This run uses the IHP SG13G2 PDK with a modified .lib file. The gates' delay, capacitance and power values were changed, so the results differ from those of the original IHP SG13G2. The other PDK files (.lef, .gds, wire RC) are unchanged.

**src/rtl/reversible_pkg.sv**
```systemverilog
// Shared definitions for the reversible-logic datapath: default width,
// data word type and the golden Toffoli reference function.
package reversible_pkg;

    localparam int DATA_W = 32;

    typedef logic [DATA_W-1:0] data_t;

    // Golden CCNOT over a whole word: returns {p, q, r} = {a, b, c ^ (a & b)}.
    function automatic logic [3*DATA_W-1:0] toffoli_ref(
        input data_t a,
        input data_t b,
        input data_t c
    );
        return {a, b, c ^ (a & b)};
    endfunction

endpackage

```
**src/rtl/toffoli_cell.sv**
```systemverilog
// One-bit combinational Toffoli (CCNOT) cell: controls pass through,
// target flips when both controls are set.
module toffoli_cell (
    input  logic a,
    input  logic b,
    input  logic c,
    output logic p,
    output logic q,
    output logic r
);

    assign p = a;
    assign q = b;
    assign r = c ^ (a & b);

endmodule

```
**src/rtl/toffoli_gate_reg.sv**
```systemverilog
// Registered bit-parallel Toffoli gate. WIDTH independent cells feed a
// PIPE_STAGES-deep register pipeline carrying the {P,Q,R} triple together,
// so all three outputs always come from the same sampled input edge.
// PIPE_STAGES is intended to be 1..4.
module toffoli_gate_reg
    import reversible_pkg::*;
#(
    parameter int WIDTH       = DATA_W,
    parameter int PIPE_STAGES = 1
) (
    input  logic             clk,
    input  logic             rst,
    input  logic [WIDTH-1:0] A,
    input  logic [WIDTH-1:0] B,
    input  logic [WIDTH-1:0] C,
    output logic [WIDTH-1:0] P,
    output logic [WIDTH-1:0] Q,
    output logic [WIDTH-1:0] R
);

    localparam int PAYLOAD_W = 3 * WIDTH;

    logic [WIDTH-1:0] p_s;
    logic [WIDTH-1:0] q_s;
    logic [WIDTH-1:0] r_s;

    // chain_s[0] is the combinational cell result; chain_s[k] is the
    // output of register stage k.
    logic [PIPE_STAGES:0][PAYLOAD_W-1:0] chain_s;

    genvar gi;
    generate
        for (gi = 0; gi < WIDTH; gi++) begin : gen_cell
            toffoli_cell u_cell (
                .a (A[gi]),
                .b (B[gi]),
                .c (C[gi]),
                .p (p_s[gi]),
                .q (q_s[gi]),
                .r (r_s[gi])
            );
        end
    endgenerate

    assign chain_s[0] = {p_s, q_s, r_s};

    genvar gs;
    generate
        for (gs = 0; gs < PIPE_STAGES; gs++) begin : gen_stage
            logic [PAYLOAD_W-1:0] data_r;

            // Pipeline stage register; reset discards any in-flight word.
            always_ff @(posedge clk) begin
                if (rst) begin
                    data_r <= {PAYLOAD_W{1'b0}};
                end else begin
                    data_r <= chain_s[gs];
                end
            end

            assign chain_s[gs+1] = data_r;
        end
    endgenerate

    assign {P, Q, R} = chain_s[PIPE_STAGES];

endmodule

```
**config.mk**
```make
export PLATFORM = ihp-sg13g2
export DESIGN_NAME = toffoli_gate_reg
export DESIGN_NICKNAME = d
export VERILOG_FILES = /design/src/rtl/reversible_pkg.sv /design/src/rtl/toffoli_cell.sv /design/src/rtl/toffoli_gate_reg.sv
export SDC_FILE = /design/constraint.sdc
export NUM_CORES = 1
export LEC_CHECK = 0
export BUFFER_PORTS_ARGS = -buffer_cell sg13g2_buf_2
export CORE_MARGIN = 25
export CORE_UTILIZATION = 54
export CTS_BUF_LIST = sg13g2_buf_8
export CTS_CLUSTER_SIZE = 8
export DETAILED_ROUTE_END_ITERATION = 8
export LIB_FILES = /design/modified/sg13g2_stdcell_typ_1p20V_25C.lib
export PLACE_DENSITY = 0.89
export REMOVE_ABC_BUFFERS = 1
export SLEW_MARGIN = 10
export SYNTH_ARGS = -nofsm -noshare
export SYNTH_HDL_FRONTEND = slang
export SYNTH_SLANG_ARGS = --single-unit
```
**constraint.sdc**
```tcl
create_clock -name clk -period 0.8 [get_ports clk]
set_input_delay 0.12 -clock clk [delete_from_list [all_inputs] [get_ports clk]]
set_output_delay 0.12 -clock clk [all_outputs]
set_load 0.05 [all_outputs]
```
**ihp-sg13g2_excerpts/config.mk**
```make
# Some lines of ihp-sg13g2/config.mk
# The design's config.mk overrides what is set with ?=.
export DONT_USE_CELLS += \
sg13g2_lgcp_1 \
sg13g2_sighold \
sg13g2_slgcp_1 \
sg13g2_dfrbp_2
export MIN_ROUTING_LAYER    ?= Metal2
export MAX_ROUTING_LAYER    ?= Metal5
```
**ihp-sg13g2_excerpts/tech.lef**
```lef
# Some lines of ihp-sg13g2/lef/sg13g2_tech.lef
LAYER Metal1
  TYPE ROUTING ;
  DIRECTION HORIZONTAL ;
  PITCH 0.42 ;
  WIDTH 0.16 ;
END Metal1
LAYER Metal2
  TYPE ROUTING ;
  DIRECTION VERTICAL ;
  PITCH 0.48 ;
  WIDTH 0.20 ;
END Metal2
LAYER Metal3
  TYPE ROUTING ;
  DIRECTION HORIZONTAL ;
  PITCH 0.42 ;
  WIDTH 0.20 ;
END Metal3
LAYER Metal4
  TYPE ROUTING ;
  DIRECTION VERTICAL ;
  PITCH 0.48 ;
  WIDTH 0.20 ;
END Metal4
LAYER Metal5
  TYPE ROUTING ;
  DIRECTION HORIZONTAL ;
  PITCH 0.42 ;
  WIDTH 0.20 ;
END Metal5
# Some lines of ihp-sg13g2/lef/sg13g2_stdcell.lef
SITE CoreSite
  CLASS CORE ;
  SIZE 0.48 BY 3.78 ;
END CoreSite
```
**ihp-sg13g2_excerpts/setRC.tcl**
```tcl
# Some lines of ihp-sg13g2/setRC.tcl
# Resistance in kohm and capacitance in pF, per um of wire. Final timing uses extracted values instead.
set_layer_rc -layer Metal2 -resistance 2.53519E-03 -capacitance 1.69121E-04
set_layer_rc -layer Metal3 -resistance 1.54329E-03 -capacitance 1.82832E-04
set_layer_rc -layer Metal4 -resistance 6.31424E-04 -capacitance 1.66454E-04
set_layer_rc -layer Metal5 -resistance 6.84051E-04 -capacitance 8.57431E-05
set_wire_rc -signal -resistance 2.07259E-03 -capacitance 1.73072E-04
set_wire_rc -clock -resistance 2.48603E-03 -capacitance 1.44812E-04
```
**ihp-sg13g2_excerpts/modified/cells.lib**
```liberty
/* modified .lib: these are not the original PDK's values */
/* Excerpt of the modified library that the flow read. It holds, for a selection of cell families,
   the type with the most total area after synthesis of run 1. Some cells of the worst setup path
   after layout of run 1 are included. Some of that path's arcs have their delay table, with only
   the index points near the path's slews and loads. Further tables are examples, with their first
   few index points only. Everything else is left out. */
/* /design/modified/sg13g2_stdcell_typ_1p20V_25C.lib (modified) */
library (sg13g2_stdcell_typ_1p20V_25C) {
  delay_model : table_lookup;
  capacitive_load_unit (1,pf);
  leakage_power_unit : "1pW";
  time_unit : "1ns";
  voltage_unit : "1V";
  input_threshold_pct_fall : 50;
  input_threshold_pct_rise : 50;
  nom_voltage : 1.2;
  output_threshold_pct_fall : 50;
  output_threshold_pct_rise : 50;
  slew_lower_threshold_pct_fall : 20;
  slew_lower_threshold_pct_rise : 20;
  slew_upper_threshold_pct_fall : 80;
  slew_upper_threshold_pct_rise : 80;
  power_lut_template (POWER_7x7ds1) {
    variable_1 : input_transition_time;
    variable_2 : total_output_net_capacitance;
  }
  lu_table_template (TIMING_DELAY_7x7ds1) {
    variable_1 : input_net_transition;
    variable_2 : total_output_net_capacitance;
  }
  power_lut_template (passive_POWER_7x1ds1) {
    variable_1 : input_transition_time;
  }
  cell (sg13g2_buf_1) {
    area : 7.2576;
    pin (X) {
      direction : "output";
      function : "A";
      timing () {
        related_pin : "A";
        timing_sense : positive_unate;
        timing_type : combinational;
        cell_rise (TIMING_DELAY_7x7ds1) {
          index_1 ("0.0186, 0.0966, 0.174");
          index_2 ("0.0234, 0.039, 0.0648");
          values ( \
            "0.0645764, 0.088979, 0.129259", \
            "0.0835677, 0.10801, 0.148226", \
            "0.0956362, 0.120032, 0.160316" \
          );
        }
      }
    }
    pin (A) {
      direction : "input";
      capacitance : 0.00233129;
    }
  }
  cell (sg13g2_buf_16) {
    area : 45.36;
    cell_leakage_power : 651.133;
    pin (X) {
      direction : "output";
      function : "A";
      internal_power () {
        related_pin : "A";
        rise_power (POWER_7x7ds1) {
          index_1 ("0.0186, 0.0966");
          index_2 ("0.001, 0.3744, 0.624");
          values ( \
            "0.0578655, 0.0643947, 0.0648299", \
            "0.0569556, 0.0614874, 0.0629914" \
          );
        }
      }
    }
    pin (A) {
      direction : "input";
      capacitance : 0.0175614;
    }
  }
  cell (sg13g2_buf_2) {
    area : 9.072;
    pin (X) {
      direction : "output";
      function : "A";
      timing () {
        related_pin : "A";
        timing_sense : positive_unate;
        timing_type : combinational;
        cell_rise (TIMING_DELAY_7x7ds1) {
          index_1 ("0.0186, 0.0966");
          index_2 ("0.001, 0.0468, 0.078, 0.1296");
          values ( \
            "0.0313982, 0.0706731, 0.0951815, 0.135474", \
            "0.0523647, 0.0922449, 0.116726, 0.156991" \
          );
        }
      }
    }
    pin (A) {
      direction : "input";
      capacitance : 0.00269784;
    }
  }
  cell (sg13g2_dfrbpq_1) {
    area : 48.9888;
    cell_leakage_power : 454.359;
    pin (Q) {
      direction : "output";
      function : "IQ";
      timing () {
        related_pin : "CLK";
        timing_sense : non_unate;
        timing_type : rising_edge;
        cell_rise (TIMING_DELAY_7x7ds1) {
          index_1 ("0.0186, 0.0966");
          index_2 ("0.001, 0.0234");
          values ( \
            "0.0859716, 0.121856", \
            "0.106636, 0.142836" \
          );
        }
      }
    }
    pin (CLK) {
      direction : "input";
      capacitance : 0.00282507;
      internal_power () {
        rise_power (passive_POWER_7x1ds1) {
          index_1 ("0.0186, 0.0966");
          values ( \
            "0.0151341, 0.0146049" \
          );
        }
      }
    }
    pin (D) {
      direction : "input";
      capacitance : 0.00144801;
    }
    pin (RESET_B) {
      direction : "input";
      capacitance : 0.00518839;
    }
    ff (IQ,IQN) {
      clear : "RESET_B'";
      clocked_on : "CLK";
      next_state : "D";
    }
  }
  cell (sg13g2_mux2_1) {
    area : 18.144;
    cell_leakage_power : 221.705;
    pin (X) {
      direction : "output";
      function : "(!S*A0)+(S*A1)";
      timing () {
        related_pin : "A0";
        timing_sense : positive_unate;
        timing_type : combinational;
        cell_fall (TIMING_DELAY_7x7ds1) {
          index_1 ("0.0186, 0.0966, 0.174");
          index_2 ("0.001, 0.0234");
          values ( \
            "0.0971854, 0.171616", \
            "0.128783, 0.204304", \
            "0.152721, 0.23051" \
          );
        }
      }
    }
    pin (A0) {
      direction : "input";
      capacitance : 0.00289177;
    }
    pin (A1) {
      direction : "input";
      capacitance : 0.00299999;
    }
    pin (S) {
      direction : "input";
      capacitance : 0.00525232;
    }
  }
  cell (sg13g2_nand2_1) {
    area : 7.2576;
    cell_leakage_power : 72.3086;
    pin (Y) {
      direction : "output";
      function : "!(A*B)";
      timing () {
        related_pin : "A";
        timing_sense : negative_unate;
        timing_type : combinational;
        cell_rise (TIMING_DELAY_7x7ds1) {
          index_1 ("0.0186, 0.0966");
          index_2 ("0.001, 0.0234, 0.039");
          values ( \
            "0.0186288, 0.0712254, 0.106679", \
            "0.0358386, 0.106201, 0.142919" \
          );
        }
      }
    }
    pin (A) {
      direction : "input";
      capacitance : 0.00323224;
    }
    pin (B) {
      direction : "input";
      capacitance : 0.00333549;
    }
  }
  cell (sg13g2_nor2_2) {
    area : 10.8864;
    pin (Y) {
      direction : "output";
      function : "!(A+B)";
      timing () {
        related_pin : "B";
        timing_sense : negative_unate;
        timing_type : combinational;
        cell_fall (TIMING_DELAY_7x7ds1) {
          index_1 ("0.0966, 0.174");
          index_2 ("0.001, 0.0234, 0.039");
          values ( \
            "0.025498, 0.0574529, 0.0722304", \
            "0.032064, 0.0744902, 0.0933926" \
          );
        }
      }
    }
    pin (A) {
      direction : "input";
      capacitance : 0.00789252;
    }
    pin (B) {
      direction : "input";
      capacitance : 0.00762188;
    }
  }
  cell (sg13g2_nor2b_2) {
    area : 12.7008;
    cell_leakage_power : 109.516;
    pin (Y) {
      direction : "output";
      function : "!(A+!B_N)";
      internal_power () {
        related_pin : "B_N";
        rise_power (POWER_7x7ds1) {
          index_1 ("0.0186, 0.0966, 0.174");
          index_2 ("0.001, 0.0468");
          values ( \
            "0.0103613, 0.0109509", \
            "0.0101922, 0.0107603", \
            "0.010119, 0.0106974" \
          );
        }
      }
    }
    pin (A) {
      direction : "input";
      capacitance : 0.00771344;
    }
    pin (B_N) {
      direction : "input";
      capacitance : 0.00364544;
    }
  }
  cell (sg13g2_tiehi) {
    area : 7.2576;
    cell_leakage_power : 30.1944;
    pin (L_HI) {
      direction : "output";
      function : "1";
    }
  }
}
```
Results with the modified .lib:
# --- Yosys cells after proc, flatten, opt, wreduce, memory -nomap -nowiden ---
# Cells that the tools add are included.
totals:
  word_cells: 65
  register_bits: 96
op_classes:
  bitwise: 64
op_table:
  columns: ["cell", "n"]
  rows:
  - ["bitwise AND 1 bit", 32]
  - ["bitwise XOR 1 bit", 32]

# --- Longest topological paths before layout ---
# Gate-level depths: netlist of run 1.
logic_depth:
  word_depth: 2
  depth_mapped: 5

# --- Cells and area by module ---
# From an unflattened synthesis of run 1, not the netlist that was laid out.
hier_totals:
  cells_unflattened: 428
  hier_area_um2: 8023.3
modules_own_cells:
  columns: ["module", "n_inst", "area_each_um2", "cells_per_inst"]
  rows:
  - ["toffoli_gate_reg", 1, 6745.9, 300]
  - ["toffoli_cell", 32, 39.9, 4]

# --- Least setup slack after synthesis of run 1 ---
# OpenSTA, ideal clock, no wires.
synth_path:
  path_kind: "input -> register"
  from: "input port rst"
  to: "register gen_stage[0].data_r[0]"
  stages: 4
  path_slack_ns: 0.421
  required_time_ns: 0.733
  arrival_time_ns: 0.312
  setup_time_ns: 0.067
  cell_sequence: "buf_16 -> buf_16 -> nor2b_2 -> mux2_1"
synth_lines:
  columns: ["item", "line", "rtl"]
  rows:
  - ["from (decl)", "toffoli_gate_reg.sv:12", "input logic rst,"]
  - ["to (signal assigned)", "toffoli_gate_reg.sv:55", "data_r <= {PAYLOAD_W{1'b0}};"]
  - ["to (signal assigned)", "toffoli_gate_reg.sv:57", "data_r <= chain_s[gs];"]
  - ["to (decl)", "toffoli_gate_reg.sv:50", "logic [PAYLOAD_W-1:0] data_r;"]

# --- The excerpt's cells in the synthesized netlist of run 1 ---
synth_cells_by_type:
  columns: ["cell_type", "n", "total_area_um2"]
  rows:
  - ["dfrbpq_1", 96, 4702.9]
  - ["nor2b_2", 92, 1168.5]
  - ["buf_16", 13, 589.7]
  - ["mux2_1", 32, 580.6]
  - ["nand2_1", 32, 232.2]
  - ["nor2_2", 17, 185.1]
  - ["tiehi", 1, 7.3]
  - ["other types (3)", 20, 159.7]
  - ["total", 303, 7625.9]

# --- Slew, load and delay along the final worst setup path of run 1 ---
# With extracted wires. A load is pins plus wire; the timer also models wire resistance, so a delay can differ from the table's value at that load.
layout_path_start:
  path_kind: "input -> register"
  port_arrival_ns: 0.1200
layout_path_arcs:
  columns: ["cell_type", "pins", "edge_in_out", "wire_delay_in_ns", "in_slew_ns", "fanout", "load_pF", "cell_delay_ns"]
  rows:
  - ["buf_2", "A to X", "rise to rise", 0.0001, 0.0001, 7, 0.0589, 0.0741]
  - ["buf_2", "A to X", "rise to rise", 0.0007, 0.0708, 7, 0.0343, 0.0740]
  - ["buf_1", "A to X", "rise to rise", 0.0004, 0.0446, 5, 0.0436, 0.1021]
  - ["nor2_2", "B to Y", "rise to fall", 0.0002, 0.1021, 1, 0.0040, 0.0304]
  - ["mux2_1", "A0 to X", "fall to fall", 0.0000, 0.0191, 1, 0.0048, 0.1101]
layout_path_end:
  arrival_time_ns: 0.5123
  required_time_ns: 0.8497
  path_slack_ns: 0.3374

Results with the modified .lib:
==> results.ini, run 1 <==
[synthesis]
synthXorXnorAreaFrac_pct=0
yosysTopAreaCell=dfrbpq_1
synthCells=303
synth_top_area_share_pct=61.7
ys_seq_area_share_pct=61.7
ys_ff_latch=96
yosysWarnings=1
synth_area_leaders=dfrbpq_1 62%, nor2b_2 15%, buf_16 7.7%
synth.distinct_cells=10
synthMuxAreaShare_pct=7.61
synth_comb_area_leader=simple AND/OR/NAND/NOR gates
synth-simple-area-share_pct=22.7
syn_area_per_cell_um2=25.2
synth_compound_area_share_pct=0
syn_area_um2=7630

[routing]
metal2Wirelength_mm=9.34
first_iter_violations=117
wl_metal3_mm=6.80
drt-vias-per-instance=4.40
ant_nets=0
route.metal4.wl_um=105
vias=2730
avgRoutedWirePerCell_um=26.2
drt_first_pass_iters=4
post-route-drc-count=0
drt-total-wl_mm=16.2

[sta]
setup_viol=0
layout_min_cycle_time_ns=0.463
relSlewSlack_pct=94.5
drv_fanout=1
holdWs_ns=0.0986
fmax_mhz=2160
slew_violations=0
fin_crit_sh_pct=57.8
final.setup.tns_ns=0
tightestPinTransition_ns=0.138
finalHoldViolations=0
rsz0062_at_grt=no

[setup_path]
cp.required_ns=0.85
startpoint=rst
crit_buf_inv=3
cp_common_cell=buf_2
slowest_stage=mux2_1
crit_path_end_kind=register
crit_type=in -> reg
crit_fanout=7
critPathMaxStageDelay_ns=0.11
cp_top_family=buffers and inverters
arrival_ns=0.51
start_kind=input port
crit_path_cell_trace=buf_2, buf_2, buf_1, nor2_2, mux2_1

[worst_hold_path]
worstHoldPathType=in -> reg
min_delay_path_depth=2
whs_endpoint=gen_stage[0].data_r[32]
worstHoldStart=B[0]

[placed_design]
postPlaceCellArea_um2=9720
place_congestion=0.594
place_hpwl_mm=14.2
io_buffers=193

[die]
chipWidth_um=169
die_h_um=169
row_count=31
dieArea_um2=28500
fp.coreArea_um2=13800
initial_core_util_pct=55.1
ios=194
tap_cells=0

[clock_tree]
numCtsBuffers=17
clockBufferDepth=2
cts_root_buffer=buf_8
cts_hold_buf=0
htree_num_levels=4
clock-sinks=96
postCtsSetupRepairBufs=0
clk_pin_slew_worst_paths_ns=0.02
cts_resized=0
cts_tree=built

[global_route]
grt_pass1_wl_mm=23.0
grt_busiest_layer=Metal2
grt_max_degree=17
metal4_usage_pct=0
grt_pass1_vias=2923
metal2_usage_pct=20.2
grt-ovfl-total=0
grt.metal3_usage_pct=11.3
grt_util_all_layers_pct=7.62
antenna_found_initial=0

[layout]
diodes=0
final_net_count=720
final_common_cell=buf_2
utilization_pct=73.1
design_area_um2=10100
areaGrowthSynthToFinish_pct=32.7
top_register=gen_stage.data_r
largest_reg_flops=96
layout_common_cells=199 x buf_2, 96 x dfrbpq_1, 96 x tiehi
reg.largest.list=gen_stage.data_r: 96 flops
drive_gt1_share_pct=53.1

[power_and_ir_drop]
peakVddDrop_mv=14.2
leakagePower_nw=180
powerDensity_nw_per_um2=1300

[job]
cap_viol_max_count=0

[outcome]
status=finished, violations left
violations=fanout limit

## how the worst max path moves through the flow
stage                                    to  slack (ns)  cells past startpoint
CTS                 gen_stage[0].data_r[14]        0.34                      5
global placement    gen_stage[0].data_r[19]        0.22                      5
floorplan            gen_stage[0].data_r[0]        0.44                      2
finish               gen_stage[0].data_r[6]        0.34                      5
global route        gen_stage[0].data_r[18]        0.31                      5
detailed placement  gen_stage[0].data_r[18]        0.21                      5
## logic make-up (layout without fill, tap and decap cells)
family	after synthesis	count (layout)
AND/OR/NAND/NOR	160	160
flip-flops	96	96
multiplexers	32	32
buffers and inverters	14	236
other	1	96
## cell type report
| cell class | instances | area (µm²) |
|---|---|---|
| fill | 612 | 3720 |
| tie | 96 | 697 |
| timing repair buffer | 219 | 2010 |
| sequential | 96 | 4700 |
| multi-input combinational | 192 | 2310 |
| clock buffer | 17 | 401 |
## metal layers
metal | up-vias | part of all wire, %
Metal5 | - | 0
Metal4 | 0 | 0.65
Metal3 | 20 | 42
Metal2 | 1142 | 58
Metal1 | 1568 | -
## Yosys cell counts, drive strengths merged
master and n:
dfrbpq 96, nor2b 96, mux2 32, nand2 32
nor2 32, buf 14, tiehi 1
## per-stage QoR
| stage | cells | setup WS (ns) | total power, mW |
|---|---|---|---|
| 2_1_floorplan | 384 | 0.444 | 10.3 |
| 3_3_place_gp | 603 | 0.223 | 10.8 |
| 3_5_place_dp | 603 | 0.206 | 10.8 |
| 4_1_cts | 620 | 0.337 | 13.2 |
| 5_1_grt | 620 | 0.306 | 13.5 |
| 6_report | 620 | 0.337 | 13.1 |
## power by group
group          internal (mW)  switching, mW
Combinational          0.555          0.885
Clock                   1.23           1.11
Sequential              9.31         0.0421
Note: power is estimated with default switching activity, not from simulation.
==> run 2: changes to the inputs <==
--- a/config.mk
+++ b/config.mk
@@ -5,14 +5,15 @@
 export SDC_FILE = /design/constraint.sdc
 export NUM_CORES = 1
 export LEC_CHECK = 0
+export ABC_AREA = 1
 export BUFFER_PORTS_ARGS = -buffer_cell sg13g2_buf_2
 export CORE_MARGIN = 25
-export CORE_UTILIZATION = 54
+export CORE_UTILIZATION = 48
 export CTS_BUF_LIST = sg13g2_buf_8
 export CTS_CLUSTER_SIZE = 8
 export DETAILED_ROUTE_END_ITERATION = 8
 export LIB_FILES = /design/modified/sg13g2_stdcell_typ_1p20V_25C.lib
-export PLACE_DENSITY = 0.89
+export PLACE_DENSITY = 0.83
 export REMOVE_ABC_BUFFERS = 1
 export SLEW_MARGIN = 10
 export SYNTH_ARGS = -nofsm -noshare
Results with the modified .lib:
==> run 2 against run 1 <==
Sequential share of layout area up 2.7 points; die area rose by 0.53%; sequential power hardly changed; area after synthesis down 10%; global-route usage fell by 0.21 points; core utilization down 4.3 points; critical path depth fell by 4; the flow still finishes with violations (fanout limit); final area down 5.5%.
==> results.ini, run 2 <==
[outcome]
status=finished, violations left
violations=fanout limit

[synthesis]
synth.most_common_cell=dfrbpq_1
synth_area_leaders=dfrbpq_1 69%, nor2b_1 12%, xnor2_1 6.8%
ys_seq_area_share_pct=68.9  ; +7.2 points
synthFlopType=dfrbpq_1
yosysWarnings=1  ; unchanged
syn_area_per_cell_um2=22.8  ; -9.5%
synth_common_cells=96 x dfrbpq_1, 94 x nor2b_1, 32 x inv_1, 32 x nand2_2, 32 x xnor2_1
yosysTopAreaCell=dfrbpq_1
synth.distinct_cells=9  ; -1
ys_ff_latch=96  ; unchanged
synth_top_area_share_pct=68.9  ; +7.2 points
syn_area_um2=6830  ; -10%
synthCells=300  ; -0.99%

[layout]
final_net_count=712  ; -1.1%
top_register=gen_stage.data_r
layout_common_cells=193 x buf_2, 96 x dfrbpq_1, 96 x tiehi
areaGrowthSynthToFinish_pct=40.0
reg.largest.list=gen_stage.data_r: 96 flops
largest_reg_flops=96  ; unchanged
diodes=0  ; unchanged
drive_gt1_share_pct=40.0  ; -13 points
utilization_pct=68.8  ; -4.3 points
final_common_cell=buf_2

[power_and_ir_drop]
p_int_mw=11.0  ; -0.85%
combPwrFrac_pct=10.0  ; -1.0 points
clkPwrFrac_pct=18.2  ; +0.4 points
switching_power_mw=2.05  ; +0.77%
powerDensity_nw_per_um2=1370  ; +5.2%
leakagePower_nw=193  ; +7.5%
peakVddDrop_mv=13.0  ; -8.1%
sw_frac_of_total_pct=15.7  ; +0.21 points
pwr-share-seq_pct=71.8  ; +0.6 points

[setup_path]
start_kind=register
crit_path_cell_trace=buf_2
cp_top_family=flip-flops
arrival_ns=0.29  ; -0.22 ns
critPathMaxStageDelay_ns=0.09  ; -0.02 ns
crit_buf_inv=1  ; -2
slowest_stage=dfrbpq_1
cp.required_ns=0.68  ; -0.17 ns
crit_path_end_kind=output port
startpoint=gen_stage[0].data_r[81]
crit_fanout=1  ; -6
crit_type=reg -> out

[placed_design]
io_buffers=193  ; unchanged
place_hpwl_mm=13.7  ; -3.2%
place_congestion=0.588  ; -0.93%

[die]
chipWidth_um=169  ; +0.26%
ios=194  ; unchanged
die_h_um=169  ; +0.26%
row_count=31  ; unchanged
initial_core_util_pct=49.2  ; -6.0 points
fp.coreArea_um2=13900  ; +0.41%
tap_cells=0  ; unchanged
dieArea_um2=28700  ; +0.53%

[sta]
slew_violations=0  ; unchanged
rsz0062_at_grt=no
holdWs_ns=0.0980  ; -0.000561 ns
fmax_mhz=2420  ; +12%
final.setup.tns_ns=0  ; unchanged
finalHoldViolations=0  ; unchanged
relSlewSlack_pct=95.8  ; +1.3 points
fin_crit_sh_pct=51.6  ; -6.3 points
setup_viol=0  ; unchanged
tightestPinTransition_ns=0.105  ; -0.0325 ns
drv_fanout=1  ; unchanged
layout_min_cycle_time_ns=0.412  ; -0.0502 ns

[clock_tree]
clock-sinks=96  ; unchanged
cts_resized=0  ; unchanged
clockBufferDepth=2  ; unchanged
cts_tree=built
cts_hold_buf=0  ; unchanged
htree_num_levels=4  ; unchanged
postCtsSetupRepairBufs=0  ; unchanged
clk_pin_slew_worst_paths_ns=0.02  ; about the same
cts_root_buffer=buf_8
numCtsBuffers=17  ; unchanged

[global_route]
grt_max_degree=17  ; unchanged
grt_util_all_layers_pct=7.41  ; -0.21 points
antenna_found_initial=0  ; unchanged
grt_pass1_vias=2839  ; -2.9%
grt_pass1_wl_mm=22.3  ; -2.9%
grt-ovfl-total=0  ; unchanged

[routing]
drt-total-wl_mm=15.6  ; -3.9%
drt-vias-per-instance=4.10  ; -6.9%
drt_first_pass_iters=3  ; -1
avgRoutedWirePerCell_um=25.5  ; -2.7%
ant_nets=0  ; unchanged
vias=2509  ; -8.1%
first_iter_violations=105  ; -10%
post-route-drc-count=0  ; unchanged

[worst_hold_path]
whs_endpoint=gen_stage[0].data_r[90]
worstHoldStart=A[26]
min_delay_path_depth=2  ; unchanged
worstHoldPathType=in -> reg

[job]
cap_viol_max_count=0  ; unchanged

## run 2: per-layer routing
layer   wire length, µm  vias to the layer above  part of all wire, %  global-route usage, %
Metal5                0                        -                    0                      0
Metal4               10                        0                0.064                      0
Metal1                -                     1486                    -                      -
Metal3             6650                        2                   43                   11.4
Metal2             8950                     1021                   57                   19.1
## run 2: worst max-delay path by stage
stage                                    to  slack [ns]  cells after the start
global route        gen_stage[0].data_r[40]        0.35                      4
finish                                P[17]        0.39                      1
global placement    gen_stage[0].data_r[55]        0.29                      4
floorplan            gen_stage[0].data_r[1]        0.49                      3
detailed placement  gen_stage[0].data_r[95]        0.27                      4
CTS                                   P[17]        0.38                      1
## run 2: power groups by stage
stage	Sequential, mW	Clock, mW	Combinational, mW
after floorplan	9.88	0	0.349
after global placement	9.41	0	1.29
after detailed placement	9.41	0	1.31
after CTS	9.37	2.43	1.32
after global routing	9.38	2.60	1.40
final	9.37	2.37	1.31
## run 2: layout make-up
type | count | area, µm²
Clock buffer | 17 | 401
Fill cell | 652 | 4330
Inverter | 33 | 192
Multi-Input combinational cell | 160 | 1690
Sequential cell | 96 | 4700
Tie cell | 96 | 697
Timing Repair Buffer | 210 | 1870
## run 2: kinds of logic after synthesis
group | count (synthesis) | share of synthesized area (%)
buffers and inverters | 43 | 6.27
AND/OR/NAND/NOR | 128 | 18.0
flip-flops | 96 | 68.9
XOR/XNOR | 32 | 6.80
other | 1 | 0.106
## run 2: per-stage QoR
| stage | power [mW] | cell area, µm² | std cells | setup slack, ns |
|---|---|---|---|---|
| after floorplan | 10.2 | 7280 | 385 | 0.492 |
| after global placement | 10.7 | 9160 | 595 | 0.288 |
| after detailed placement | 10.7 | 9160 | 595 | 0.265 |
| after CTS | 13.1 | 9560 | 612 | 0.377 |
| after global routing | 13.4 | 9560 | 612 | 0.353 |
| final | 13.1 | 9560 | 612 | 0.388 |
==> run 3: changes to the inputs <==
--- a/config.mk
+++ b/config.mk
@@ -5,10 +5,10 @@
 export SDC_FILE = /design/constraint.sdc
 export NUM_CORES = 1
 export LEC_CHECK = 0
-export ABC_AREA = 1
+export ABC_AREA = 0
 export BUFFER_PORTS_ARGS = -buffer_cell sg13g2_buf_2
 export CORE_MARGIN = 25
-export CORE_UTILIZATION = 48
+export CORE_UTILIZATION = 50
 export CTS_BUF_LIST = sg13g2_buf_8
 export CTS_CLUSTER_SIZE = 8
 export DETAILED_ROUTE_END_ITERATION = 8
Results with the modified .lib:
==> run 3 against run 2 <==
The run still ends with fanout limit unresolved; wire length up 1.6%; setup slack worse by 0.048 ns; sequential power barely moved; non-clock buffer count increased by 11; clock-buffer cell count did not move; via count grew 6.5%; cell count up 1.6%; clock power about the same; final area increased by 5.8%; core utilization fell by 0.75 points; critical path depth rose by 4; largest power group unchanged.
==> results.ini, run 3 (synthesis gave the netlist of run 1 again) <==
[layout]
diodes=0  ; unchanged
nFillCells=715  ; +9.7%
layout_common_cells=198 x buf_2, 96 x dfrbpq_1, 96 x tiehi
multi_input_area_um2=2310  ; +37%
areaGrowthSynthToFinish_pct=32.6
final_common_cell=buf_2
fin_cells=622  ; +1.6%
final_net_count=722  ; +1.4%
reg.largest.list=gen_stage.data_r: 96 flops
seq_area_um2=4700  ; unchanged
drive_gt1_share_pct=52.6  ; +13 points
top_register=gen_stage.data_r
largest_reg_flops=96  ; unchanged

[routing]
first_iter_violations=93  ; -11%
ant_nets=0  ; unchanged
post-route-drc-count=0  ; unchanged
avgRoutedWirePerCell_um=25.5  ; about the same
drt_first_pass_iters=4  ; +1
drt-total-wl_mm=15.9  ; +1.6%
drt-vias-per-instance=4.30  ; +4.8%
vias=2672  ; +6.5%

[setup_path]
crit_buf_inv=3  ; +2
critPathMaxStageDelay_ns=0.13  ; +0.04 ns
crit_path_end_kind=register
slowest_stage=buf_1
start_kind=input port
crit_type=in -> reg
crit_path_cell_trace=buf_2, buf_8, buf_1, nor2_1, mux2_1
arrival_ns=0.51  ; +0.22 ns
cp_top_family=buffers and inverters
crit_fanout=8  ; +7
cp.required_ns=0.85  ; +0.17 ns

[sta]
fmax_mhz=2170  ; -10%
setup_viol=0  ; unchanged
drv_fanout=1  ; unchanged
rsz0062_at_grt=no
relSlewSlack_pct=94.1  ; -1.7 points
slew_violations=0  ; unchanged
tightestPinTransition_ns=0.148  ; +0.0426 ns
finalHoldViolations=0  ; unchanged
layout_min_cycle_time_ns=0.461  ; +0.0481 ns
final.setup.tns_ns=0  ; unchanged
fin_crit_sh_pct=57.6  ; +6.0 points

[die]
dieArea_um2=30100  ; +5.0%
chipWidth_um=174  ; +2.5%
initial_core_util_pct=51.3  ; +2.1 points
fp.coreArea_um2=14900  ; +7.0%
tap_cells=0  ; unchanged
die_h_um=174  ; +2.5%
ios=194  ; unchanged
row_count=32  ; +3.2%

[placed_design]
place_congestion=0.586  ; -0.32%
io_buffers=193  ; unchanged
place_hpwl_mm=13.9  ; +1.3%
dp_cells=605  ; +1.7%

[power_and_ir_drop]
peakVddDrop_mv=23.3  ; +79%
leakagePower_nw=210  ; +8.9%
powerDensity_nw_per_um2=1300  ; -5.0%

[clock_tree]
cts_hold_buf=0  ; unchanged
clk_pin_slew_worst_paths_ns=0.02  ; about the same
cts_resized=0  ; unchanged
clock-sinks=96  ; unchanged
cts_tree=built
clockBufferDepth=2  ; unchanged
htree_num_levels=4  ; unchanged
postCtsSetupRepairBufs=0  ; unchanged
cts_root_buffer=buf_8
numCtsBuffers=17  ; unchanged

[outcome]
violations=fanout limit
status=finished, violations left

[job]
cap_viol_max_count=0  ; unchanged

[global_route]
grt-ovfl-total=0  ; unchanged
grt_max_degree=17  ; unchanged
grt_pass1_vias=2960  ; +4.3%
grt_pass1_wl_mm=23.1  ; +3.3%
grt_util_all_layers_pct=7.13  ; -0.28 points
antenna_found_initial=0  ; unchanged

[worst_hold_path]
worstHoldPathType=in -> reg

[run 3: final cells by class]
type,count,share of cell area (%)
Timing Repair Buffer,221,19.8
Clock buffer,17,3.96
Sequential cell,96,46.5
Multi-Input combinational cell,192,22.9
Tie cell,96,6.89
[run 3: power breakdown]
| part | internal, mW | switching (mW) |
|---|---|---|
| clock network | 1.23 | 1.11 |
| registers | 9.31 | 0.0433 |
| logic | 0.553 | 0.872 |
| total | 11.1 | 2.03 |
[run 3: metrics by stage]
stage / area [µm²] / setup WS (ns) / util [%] / hold WS (ns) / power (mW)
after floorplan: 7710 / 0.444 / - / 0.149 / 10.3
after global placement: 9710 / 0.228 / 65.4 / 0.213 / 10.8
after detailed placement: 9710 / 0.213 / 65.4 / 0.214 / 10.8
after CTS: 10100 / 0.341 / 68.1 / 0.0815 / 13.2
after global routing: 10100 / 0.330 / 68.1 / 0.0772 / 13.5
final: 10100 / 0.339 / 68.1 / 0.0947 / 13.1
[run 3: worst paths after layout]
check / startpoint / endpoint / slack [ns] / cells after the start
worst max-delay path: rst / gen_stage[0].data_r[18] / 0.34 / 5
worst min-delay path: B[2] / gen_stage[0].data_r[34] / 0.09 / 2
[run 3: per-layer routing]
metal / wire length, µm / track usage (%)
Metal4: 116 / 0
Metal3: 6850 / 11.3
Metal2: 8890 / 17.9
Metal5: 0 / 0
